--- config.mk ---
export PLATFORM = asap7
export DESIGN_NAME = conv_array_ctrl
export DESIGN_NICKNAME = d
export VERILOG_FILES = /design/src/rtl/conv_array_ctrl.sv
export SDC_FILE = /design/constraint.sdc
export NUM_CORES = 1
export LEC_CHECK = 0
export BUFFER_PORTS_ARGS = -buffer_cell BUFx2_ASAP7_75t_R
export CAP_MARGIN = 20
export CORE_MARGIN = 1
export CORE_UTILIZATION = 46
export CORNER = BC
export CTS_BUF_LIST = BUFx16f_ASAP7_75t_R
export DETAILED_ROUTE_END_ITERATION = 10
export PLACE_DENSITY = 0.86
export SYNTH_ARGS = -nofsm -noshare
export SYNTH_HDL_FRONTEND = slang
export SYNTH_SLANG_ARGS = --single-unit
--- constraint.sdc ---
# times in ps, capacitances in fF
create_clock -name clk -period 250 [get_ports clk]
set_input_delay 37.5 -clock clk [delete_from_list [all_inputs] [get_ports clk]]
set_output_delay 37.5 -clock clk [all_outputs]
set_load 0.5 [all_outputs]
--- src/rtl/conv_array_ctrl.sv ---
// conv_array_ctrl: frame sequencer for the convolution unit array.
// Walks the image row-major, streams each pixel to the unit that owns the
// current row (rows dealt round-robin), arbitrates unit results onto one
// output port, and pulses done once every unit has gone idle.
module conv_array_ctrl #(
  parameter int DATA_W  = 8,
  parameter int ADDR_W  = 10,
  parameter int NUM_CAU = 4,
  parameter int IMG_N   = 16,
  parameter int IMG_M   = 16
) (
  input  logic                                        clk,
  input  logic                                        rst,
  input  logic                                        start,
  input  logic [1:0]                                  opcode,
  output logic                                        busy,
  output logic                                        done,
  output logic [ADDR_W-1:0]                           mem_addr,
  output logic                                        mem_rd_en,
  input  logic [DATA_W-1:0]                           mem_rd_data,
  output logic [NUM_CAU-1:0]                          cau_sel,
  output logic [1:0]                                  cau_opcode,
  output logic [DATA_W-1:0]                           cau_data,
  output logic                                        cau_valid,
  input  logic [NUM_CAU-1:0]                          cau_ready,
  input  logic [NUM_CAU-1:0]                          cau_busy,
  input  logic [NUM_CAU-1:0]                          cau_res_valid,
  input  logic [NUM_CAU*DATA_W-1:0]                   cau_res_data,
  output logic [NUM_CAU-1:0]                          cau_res_ack,
  output logic                                        out_valid,
  output logic [DATA_W-1:0]                           out_data,
  output logic [(NUM_CAU > 1 ? $clog2(NUM_CAU) : 1)-1:0] out_cau_id
);

  localparam int RW = (IMG_N > 1) ? $clog2(IMG_N) : 1;
  localparam int CW = (IMG_M > 1) ? $clog2(IMG_M) : 1;
  localparam int PW = (NUM_CAU > 1) ? $clog2(NUM_CAU) : 1;

  typedef enum logic [1:0] {IDLE, FETCH, SEND, DRAIN} state_t;

  state_t            state_reg, state_next;
  logic [RW-1:0]     row_reg;
  logic [CW-1:0]     col_reg;
  logic [PW-1:0]     ptr_reg;
  logic [1:0]        opcode_reg;
  logic [NUM_CAU-1:0] sel_onehot;
  logic [DATA_W-1:0] res_arr [NUM_CAU];
  logic              start_frame, xfer;
  logic              col_last, pix_last;
  logic [NUM_CAU-1:0] grant;
  logic [PW-1:0]     grant_idx;
  logic [DATA_W-1:0] grant_data;

  // Unpack per-unit result buses and decode the unit pointer to one-hot.
  for (genvar gi = 0; gi < NUM_CAU; gi++) begin : g_unit
    assign res_arr[gi]    = cau_res_data[gi*DATA_W +: DATA_W];
    assign sel_onehot[gi] = (ptr_reg == PW'(gi));
  end

  assign col_last   = (col_reg == CW'(IMG_M - 1));
  assign pix_last   = col_last && (row_reg == RW'(IMG_N - 1));
  assign busy       = (state_reg != IDLE);
  assign cau_opcode = opcode_reg;

  // FSM state register.
  always_ff @(posedge clk or posedge rst) begin
    if (rst) state_reg <= IDLE;
    else     state_reg <= state_next;
  end

  // Next state and per-state outputs; the pixel stays on the bus until accepted.
  always_comb begin
    state_next  = state_reg;
    start_frame = 1'b0;
    xfer        = 1'b0;
    done        = 1'b0;
    mem_rd_en   = 1'b0;
    mem_addr    = '0;
    cau_valid   = 1'b0;
    cau_data    = '0;
    cau_sel     = '0;
    case (state_reg)
      IDLE: begin
        if (start && (opcode != 2'b00)) begin
          start_frame = 1'b1;
          state_next  = FETCH;
        end
      end
      FETCH: begin
        mem_rd_en  = 1'b1;
        mem_addr   = ADDR_W'(row_reg) * ADDR_W'(IMG_M) + ADDR_W'(col_reg);
        state_next = SEND;
      end
      SEND: begin
        cau_valid = 1'b1;
        cau_data  = mem_rd_data;
        cau_sel   = sel_onehot;
        if ((cau_ready & sel_onehot) != '0) begin
          xfer       = 1'b1;
          state_next = pix_last ? DRAIN : FETCH;
        end
      end
      DRAIN: begin
        if ((cau_busy == '0) && (cau_res_valid == '0)) begin
          done       = 1'b1;
          state_next = IDLE;
        end
      end
      default: state_next = IDLE;
    endcase
  end

  // Row/column/unit pointer walk and frame opcode latch.
  always_ff @(posedge clk or posedge rst) begin
    if (rst) begin
      row_reg    <= '0;
      col_reg    <= '0;
      ptr_reg    <= '0;
      opcode_reg <= 2'b00;
    end else if (start_frame) begin
      row_reg    <= '0;
      col_reg    <= '0;
      ptr_reg    <= '0;
      opcode_reg <= opcode;
    end else if (xfer) begin
      if (col_last) begin
        col_reg <= '0;
        row_reg <= pix_last ? '0 : row_reg + RW'(1);
        ptr_reg <= (ptr_reg == PW'(NUM_CAU - 1)) ? '0 : ptr_reg + PW'(1);
      end else begin
        col_reg <= col_reg + CW'(1);
      end
    end
  end

  // Fixed-priority grant: scan downward so the lowest pending index wins.
  always_comb begin
    grant      = '0;
    grant_idx  = '0;
    grant_data = '0;
    for (int i = NUM_CAU - 1; i >= 0; i--) begin
      if (cau_res_valid[i]) begin
        grant      = '0;
        grant[i]   = 1'b1;
        grant_idx  = PW'(i);
        grant_data = res_arr[i];
      end
    end
  end

  assign cau_res_ack = grant;

  // Registered result port; data/id hold their last value between results.
  always_ff @(posedge clk or posedge rst) begin
    if (rst) begin
      out_valid  <= 1'b0;
      out_data   <= '0;
      out_cau_id <= '0;
    end else begin
      out_valid <= (cau_res_valid != '0);
      if (cau_res_valid != '0) begin
        out_data   <= grant_data;
        out_cau_id <= grant_idx;
      end
    end
  end

endmodule

==> results.json, run 1 <==
{
  "outcome": "finished, final reports clean",
  "drv_slew": 0,
  "power_w": 0.000608,
  "p_leak_nw": 16.0,
  "drive_gt1_share_pct": 49.1,
  "synthAdderAreaFrac_pct": 0,
  "setup_tns_ps": 0,
  "synth_comb_area_leader": "simple AND/OR/NAND/NOR gates",
  "holdWs_ps": 17.7,
  "ctsResizeCount": 0,
  "setup_viol": 0,
  "synth.area.top_cells": "DFFASRHQNx1 (41%), AND3x1 (6.8%), OA21x2 (6.2%), AO222x2 (6.1%), AO221x1 (5.1%)",
  "grt_use_total_pct": 8.05,
  "synth_xor_xnor_area_share_pct": 2.84,
  "critPathKind": "reg -> out",
  "worstPathCellList": "BUFx3, INVx1, AND2x2, AND3x1, BUFx2",
  "ff_latch_area_um2": 9.48,
  "drt_iter0_drc": 53,
  "synth_cell_types": 23,
  "syn_area_per_cell_um2": 0.135,
  "ir_drop_v": 0.00518,
  "grt_max_degree": 26,
  "cp_max_fo": 10,
  "hold_viol_final": 0,
  "synth.most_common_cell": "DFFASRHQNx1",
  "first_global_vias": 1990,
  "cp-start-kind": "flip-flop",
  "slowest_stage": "DFFASRHQNx1",
  "fill_cells": 264,
  "synth-compound-area-share_pct": 23.2,
  "clock_latency_ps": 29,
  "area_growth_pct": 43.8,
  "gp_congestion": 0.551,
  "cts_made_buffers": 3,
  "ys_seq_area_share_pct": 41.1,
  "synth_seq_cells": 25,
  "crit_family": "buffers and inverters",
  "cp_data_arrival_time_ps": 184,
  "die_w_um": 9.08,
  "yosys.area_share.simple_pct": 24.4,
  "clock_path_buffers": 2,
  "htreeDepth": 1,
  "power_density_nw_per_um2": 18300,
  "drc": 0,
  "dieArea_um2": 82.5,
  "synth_flop_cell": "DFFASRHQNx1",
  "vias": 2099,
  "finalClockSkew_ps": 1.31,
  "portBuffers": 97,
  "fmax_mhz": 4520,
  "num_rows": 25,
  "crit_buf_inv": 3,
  "worst_ep_required_time_ps": 213,
  "viasPerCell": 6.19,
  "synth_cells": 171,
  "die_h_um": 9.08,
  "yosys.area.top_type_share_pct": 41.1,
  "dpl.hpwl_um": 442,
  "slew-limit-headroom_pct": 51.3,
  "overflow": 0,
  "dr.pass1.iters": 3,
  "ys_top_cells_by_count": "DFFASRHQNx1 (25), INVx1 (24), AND3x1 (18), OA21x2 (14)",
  "cts_tree": "built",
  "maxCapViolCount": 0,
  "drt-total-wl_um": 529,
  "grt_pass1_wl_um": 833,
  "cp_slowest_stage_delay_ps": 46,
  "io_pins": 100,
  "cts_setup_buffers": 0,
  "ant_nets": 0,
  "worstMarginPinSlew_ps": 156,
  "async_flop_share_pct": 100,
  "initial_core_util_pct": 48.7,
  "cts_sinks": 25,
  "yosys.area.top_type": "DFFASRHQNx1",
  "multi_input_comb_area_um2": 11.7,
  "largest_register_ffs": 8,
  "min_period_ps": 221,
  "detail_route.wl_per_cell_um": 1.56,
  "cts_hold_buffers": 0,
  "min_period_over_period_pct": 88.4,
  "syn-cell-area_um2": 23.1,
  "rsz0062_at_grt": "no",
  "coreArea_um2": 47.4,
  "yosysWarnings": 1,
  "cts_root_buf": "BUFx16f",
  "crit_path_end_kind": "output port",
  "antennaDiodeCount": 0,
  "clkTransAtPathRegs_ps": 9,
  "min_path_type": "in -> reg",
  "fin_nets": 347
}
[worst register-to-register path: cells and delay by family, from the launching register on]
family	cells	stage delay [ps]
simple gates	4	115
flops	1	56
xor+xnor	1	25
[routing by layer]
layer	wire [um]	global-route usage (%)	vias up
M6	0	0	0
M5	34	3.57	0
M2	162	14.2	1091
M3	228	14.8	157
M1	-	-	811
M4	104	7.34	40
M7	0	0	-
[metrics by stage]
stage	cell area [um^2]	std cells	util, %	worst slack, ps
3_5_place_dp	32.2	335	67.9	42.3
2_1_floorplan	24.2	196	-	48.8
6_report	33.2	339	70.0	29.0
5_1_grt	33.2	339	70.0	21.6
4_1_cts	33.2	339	70.0	28.3
3_3_place_gp	32.2	335	67.9	45.7
[worst paths after layout]
| kind | to | slack, ps | depth (start not counted) | start |
|---|---|---|---|---|
| max | cau_sel[0] | 29 | 5 | state_reg[1]$_DFFE_PP0P_ |
| min | out_cau_id[1]$_DFFE_PP0P_ | 18 | 2 | cau_res_valid[1] |
| min in group asynchronous | col_reg[3]$_DFFE_PP0P_ | 46 | 2 | rst |
| max in group asynchronous | out_data[1]$_DFFE_PP0P_ | 179 | 2 | rst |
| max reg2reg | row_reg[2]$_DFFE_PP0P_ | 41 | 5 | col_reg[0]$_DFFE_PP0P_ |
| min reg2reg | out_cau_id[1]$_DFFE_PP0P_ | 44 | 1 | out_cau_id[1]$_DFFE_PP0P_ |
[power breakdown]
group	leakage, nW	internal [W]	total [W]	switching (W)
registers	2.78	0.000154	0.000176	0.0000226
clock network	1.01	0.000111	0.000167	0.0000555
logic	12.2	0.000140	0.000265	0.000125
total	16.0	0.000404	0.000608	0.000203
[cell type report]
cell class	instances	area share [%]
multi-input cells	109	35.1
flip-flops and latches	25	28.6
repair buffers	100	22.1
well taps	50	4.39
tie cells	27	3.56
inverters	24	3.16
clock buffers	3	2.90
clock inverters	1	0.176
[cells by family (layout without fill, tap and decap cells)]
group,after synthesis,in the layout
AND/OR/NAND/NOR,63,63
other,2,27
XOR/XNOR,4,4
buffers and inverters,35,128
AO/OA/AOI/OAI,42,42
flip-flops,25,25
[placed cells by master, fill, tap and decap left out, types with 2 or more instances in the layout]
cell,count
AO222x2,8
OR3x1,8
XOR2x2,3
OR4x1,6
TIELOx1,2
OAI21x1,4
AO21x1,3
DFFASRHQNx1,25
AND2x2,7
BUFx3,3
OA21x2,14
NAND2x1,10
NOR2x1,11
OA211x2,4
INVx1,24
BUFx16f,3
AND3x1,18
AO221x1,8
BUFx2,97
TIEHIx1,25
(Power assumes the default switching activity.)
==> run 2, diff against run 1 <==
--- a/config.mk
+++ b/config.mk
@@ -7,6 +7,7 @@
 export LEC_CHECK = 0
 export BUFFER_PORTS_ARGS = -buffer_cell BUFx2_ASAP7_75t_R
 export CAP_MARGIN = 20
+export CORE_ASPECT_RATIO = 1.5
 export CORE_MARGIN = 1
 export CORE_UTILIZATION = 46
 export CORNER = BC
==> run 2 against run 1 <==
Compared with the run above: critical path depth fell by 1; cell count rose by 3.2%; fmax fell by 4.8%; count of clock-buffer cells in the layout did not move; setup slack got worse by 11 ps; cell area rose by 0.75%.
==> results.json, run 2 (synthesized netlist as in run 1, its figures left out) <==
{
  "outcome": "finished, final reports clean",
  "power_w": 0.000601,
  "hold_viol_final": 0,
  "fmax_mhz": 4310,
  "power_density_nw_per_um2": 18000,
  "slowest_stage": "DFFASRHQNx1",
  "clock_power_share_pct": 27.3,
  "cts_tree": "built",
  "rsz0062_at_grt": "no",
  "die_h_um": 10.7,
  "utilization_pct": 69.8,
  "dieArea_um2": 83.1,
  "ant_nets": 0,
  "antennaDiodeCount": 0,
  "vias": 2078,
  "initial_core_util_pct": 48.2,
  "min_period_ps": 232,
  "grt_max_degree": 26,
  "cts_sinks": 25,
  "largest_register_ffs": 8,
  "clock_latency_ps": 29,
  "p_seq_share_pct": 30.7,
  "detail_route.wl_per_cell_um": 1.58,
  "cts_setup_buffers": 0,
  "most-common-layout-cells": "BUFx2 (97), INVx1 (25), DFFASRHQNx1 (25), TIEHIx1 (25), AND3x1 (18)",
  "viasPerCell": 5.94,
  "clock_path_buffers": 2,
  "drc": 0,
  "io_pins": 100,
  "cp-start-kind": "flip-flop",
  "drt_iter0_drc": 51,
  "worstPathCellList": "INVx1, AND2x2, AND3x1, BUFx2",
  "drv_slew": 0,
  "cts_hold_buffers": 0,
  "p_int_w": 0.000401,
  "drt-total-wl_um": 553,
  "num_rows": 31,
  "p_comb_share_pct": 42.0,
  "worst_ep_required_time_ps": 213,
  "setup_tns_ps": 0,
  "grt_use_total_pct": 8.21,
  "slew-limit-headroom_pct": 53.6,
  "holdWs_ps": 18.4,
  "area_growth_pct": 44.9,
  "dpl.hpwl_um": 467,
  "grt_pass1_wl_um": 884,
  "htreeDepth": 1,
  "min_period_over_period_pct": 92.9,
  "ir_drop_v": 0.0134,
  "switching_share_pct": 33.3,
  "critPathKind": "reg -> out",
  "layout_commonest_cell": "BUFx2",
  "dr.pass1.iters": 3,
  "maxCapViolCount": 0,
  "die_w_um": 7.78,
  "fin_nets": 346,
  "coreArea_um2": 47.9,
  "overflow": 0,
  "clkTransAtPathRegs_ps": 9,
  "setup_viol": 0,
  "portBuffers": 97,
  "worstMarginPinSlew_ps": 149,
  "cts_root_buf": "BUFx16f",
  "fill_cells": 269,
  "cp_max_fo": 11,
  "finalClockSkew_ps": 1.39,
  "ctsResizeCount": 0,
  "p_sw_w": 0.000200,
  "cp_data_arrival_time_ps": 195,
  "cp_slowest_stage_delay_ps": 68,
  "cts_made_buffers": 3,
  "first_global_vias": 2098,
  "crit_path_end_kind": "output port",
  "drive_gt1_share_pct": 48.6,
  "gp_congestion": 0.555,
  "min_path_type": "in -> reg",
  "p_leak_nw": 15.9
}
==> run 2: routing by layer <==
metal | wire length (um) | track usage (%)
M2 | 188 | 15.9
M3 | 261 | 16.9
M4 | 59 | 3.22
M5 | 44 | 4.27
M6 | 0 | 0
M7 | 0 | 0
==> run 2: critical path, delay by kind of cell (launching register included) <==
family | cells | cell delay, ps
buf+inv | 2 | 54
flops | 1 | 68
simple gates | 2 | 43
==> run 2: path summary, 6_finish.rpt <==
check	slack (ps)	cells past startpoint	end	startpoint
worst max-delay path	18	4	cau_sel[1]	state_reg[1]$_DFFE_PP0P_
worst min-delay path	18	2	out_cau_id[1]$_DFFE_PP0P_	cau_res_valid[1]
worst max register to register	41	5	row_reg[2]$_DFFE_PP0P_	col_reg[0]$_DFFE_PP0P_
worst min register to register	45	1	out_cau_id[1]$_DFFE_PP0P_	out_cau_id[1]$_DFFE_PP0P_
max in group asynchronous	182	2	state_reg[0]$_DFFE_PP0P_	rst
min in group asynchronous	44	2	row_reg[0]$_DFFE_PP0P_	rst
==> run 2: metrics by stage <==
step,instances,worst slack [ps],area (um^2)
floorplan,196,48.8,24.2
global placement,346,45.3,32.4
detailed placement,346,43.4,32.4
CTS,350,17.0,33.4
global route,350,10.4,33.4
finish,350,17.8,33.4
==> run 2: final cells by class <==
cell class              instances  area (um^2)  share of cell area [%]
multi-input cells             109         11.7                    34.9
flip-flops and latches         25         9.48                    28.3
repair buffers                 99         7.25                    21.7
well taps                      62         1.81                    5.41
tie cells                      27         1.18                    3.53
inverters                      24         1.05                    3.14
clock buffers                   3        0.962                    2.88
clock inverters                 1       0.0437                   0.131
==> run 2: power by group through the flow <==
| stage | registers (W) | logic, W | clock network (W) |
|---|---|---|---|
| after floorplan | 0.000177 | 0.000180 | 0 |
| after global placement | 0.000186 | 0.000250 | 0 |
| after detailed placement | 0.000187 | 0.000252 | 0 |
| after CTS | 0.000185 | 0.000253 | 0.000165 |
| after global routing | 0.000187 | 0.000265 | 0.000169 |
| final | 0.000184 | 0.000253 | 0.000164 |
==> run 3, diff against run 2 <==
--- a/config.mk
+++ b/config.mk
@@ -7,12 +7,15 @@
 export LEC_CHECK = 0
 export BUFFER_PORTS_ARGS = -buffer_cell BUFx2_ASAP7_75t_R
 export CAP_MARGIN = 20
+export CELL_PAD_IN_SITES_DETAIL_PLACEMENT = 1
+export CELL_PAD_IN_SITES_GLOBAL_PLACEMENT = 1
 export CORE_ASPECT_RATIO = 1.5
 export CORE_MARGIN = 1
-export CORE_UTILIZATION = 46
+export CORE_UTILIZATION = 34
 export CORNER = BC
 export CTS_BUF_LIST = BUFx16f_ASAP7_75t_R
 export DETAILED_ROUTE_END_ITERATION = 10
+export GPL_ROUTABILITY_DRIVEN = 0
 export PLACE_DENSITY = 0.86
 export SYNTH_ARGS = -nofsm -noshare
 export SYNTH_HDL_FRONTEND = slang
==> run 3 against run 2 <==
Compared with the run above: global-route usage fell by 0.91 points; sequential power fell by 3%; cell area rose by 1.9%; clock power barely moved; register-to-register slack barely moved; wire length rose by 13%; count of clock-buffer cells in the layout did not move; hold slack got worse by 0.57 ps; first-iteration DRC count rose by 9.8%; setup slack improved by 3.1 ps; largest cell class unchanged; clock skew rose by 0.35 ps; core utilization fell by 19 points.
==> results.json, run 3 (synthesized netlist as in run 1, its figures left out) <==
{
  "layout_commonest_cell": "BUFx2",
  "grt_max_degree": 26,
  "cts_sinks": 25,
  "fmax_mhz": 4360,
  "drc": 0,
  "topRoutingLayerUsed": "M5",
  "worst_ep_required_time_ps": 213,
  "min_period_ps": 229,
  "p_leak_nw": 16.2,
  "coreArea_um2": 66.9,
  "grt_use_total_pct": 7.30,
  "cp-start-kind": "flip-flop",
  "dr.pass1.iters": 4,
  "dieArea_um2": 106,
  "overflow": 0,
  "setup_viol": 0,
  "viasPerCell": 5.69,
  "wl_m3_um": 307,
  "most-common-layout-cells": "BUFx2 (97), DFFASRHQNx1 (25), TIEHIx1 (25), INVx1 (24), AND3x1 (18)",
  "first_global_vias": 2145,
  "min-delay-start": "cau_res_valid[1]",
  "critPathKind": "reg -> out",
  "grt_pass1_wl_um": 1000,
  "dpl_cell_area_um2": 33.0,
  "clkTransAtPathRegs_ps": 9,
  "num_rows": 37,
  "io_pins": 100,
  "power_density_nw_per_um2": 17900,
  "cp_data_arrival_time_ps": 192,
  "clock_latency_ps": 29,
  "die_h_um": 12.1,
  "vias": 2076,
  "m4_wirelength_um": 86,
  "slew-limit-headroom_pct": 50.7,
  "min_path_type": "in -> reg",
  "ir_drop_v": 0.00437,
  "worstMarginPinSlew_ps": 158,
  "fin_nets": 349,
  "ctsResizeCount": 0,
  "crit_path_end_kind": "output port",
  "cts_tree": "built",
  "drv_slew": 0,
  "cts_made_buffers": 3,
  "cts_hold_buffers": 0,
  "m2_length_um": 197,
  "setup_tns_ps": 0,
  "drive_gt1_share_pct": 49.5,
  "min_period_over_period_pct": 91.7,
  "setup.worst_path.start": "state_reg[1]$_DFFE_PP0P_",
  "initial_core_util_pct": 34.5,
  "clock_path_buffers": 2,
  "drt_iter0_drc": 56,
  "detail_route.wl_per_cell_um": 1.71,
  "cts_setup_buffers": 0,
  "cp_max_fo": 10,
  "rsz0062_at_grt": "no",
  "area_growth_pct": 47.6,
  "outcome": "finished, final reports clean",
  "ant_nets": 0,
  "maxCapViolCount": 0,
  "drt-total-wl_um": 625,
  "antennaDiodeCount": 0,
  "finalClockSkew_ps": 1.74,
  "final_cell_area_um2": 34.1,
  "htreeDepth": 1,
  "hold_viol_final": 0,
  "largest_register_ffs": 8,
  "dpl.hpwl_um": 539,
  "cts_root_buf": "BUFx16f",
  "r2r_start": "col_reg[0]$_DFFE_PP0P_",
  "die_w_um": 8.73,
  "portBuffers": 97
}
[run 3: cell types whose count changed in the layout (fill, tap and decap cells not counted)]
| cell | previous run | this run |
|---|---|---|
| INVx2 | 0 | 1 |
| BUFx3 | 2 | 5 |
| INVx1 | 25 | 24 |
[run 3: final timing paths]
check / end / slack, ps / cells past startpoint
min reg2reg: out_cau_id[1]$_DFFE_PP0P_ / 45 / 1
min: out_cau_id[1]$_DFFE_PP0P_ / 18 / 2
max: cau_sel[3] / 21 / 5
max reg2reg: row_reg[2]$_DFFE_PP0P_ / 41 / 5
min in group asynchronous: out_cau_id[0]$_DFFE_PP0P_ / 45 / 2
max in group asynchronous: ptr_reg[0]$_DFFE_PP0P_ / 179 / 2
[run 3: critical path: stages (launching register included)]
cell and delay [ps]:
DFFASRHQNx1 53, BUFx3 26, INVx1 27, AND2x2 24, AND3x1 19, BUFx2 13
[run 3: layout make-up]
cell class                      count  area, um^2
Timing Repair Buffer              102        7.51
Clock buffer                        3       0.962
Inverter                           24        1.05
Clock inverter                      1      0.0583
Tap cell                           74        2.16
Tie cell                           27        1.18
Sequential cell                    25        9.48
Multi-Input combinational cell    109        11.7
Fill cell                         516        32.8
[run 3: report_power, final]
| part | switching (W) | leakage, nW | total (W) | internal [W] |
|---|---|---|---|---|
| clock | 0.0000561 | 1.01 | 0.000167 | 0.000111 |
| combinational | 0.000125 | 12.4 | 0.000266 | 0.000140 |
| sequential | 0.0000247 | 2.78 | 0.000178 | 0.000154 |
| total | 0.000206 | 16.2 | 0.000611 | 0.000405 |
[run 3: per-stage QoR]
step                      setup WS [ps]  util, %  cells  total power [W]  hold WS, ps
after floorplan                    48.8        -    196         0.000357         32.1
after global placement             44.7     49.4    361         0.000444         43.6
after detailed placement           42.0     49.4    361         0.000448         44.8
after CTS                          20.1     50.9    365         0.000616         17.6
after global routing               11.9     50.9    365         0.000634         17.3
final                              20.8     50.9    365         0.000611         17.8
[run 3: routing by layer]
layer / vias to the layer above / track usage (%)
M1: 816 / -
M2: 1085 / 12.5
M3: 136 / 15.4
M4: 39 / 5.36
M5: 0 / 2.56
M6: 0 / 0
M7: - / 0
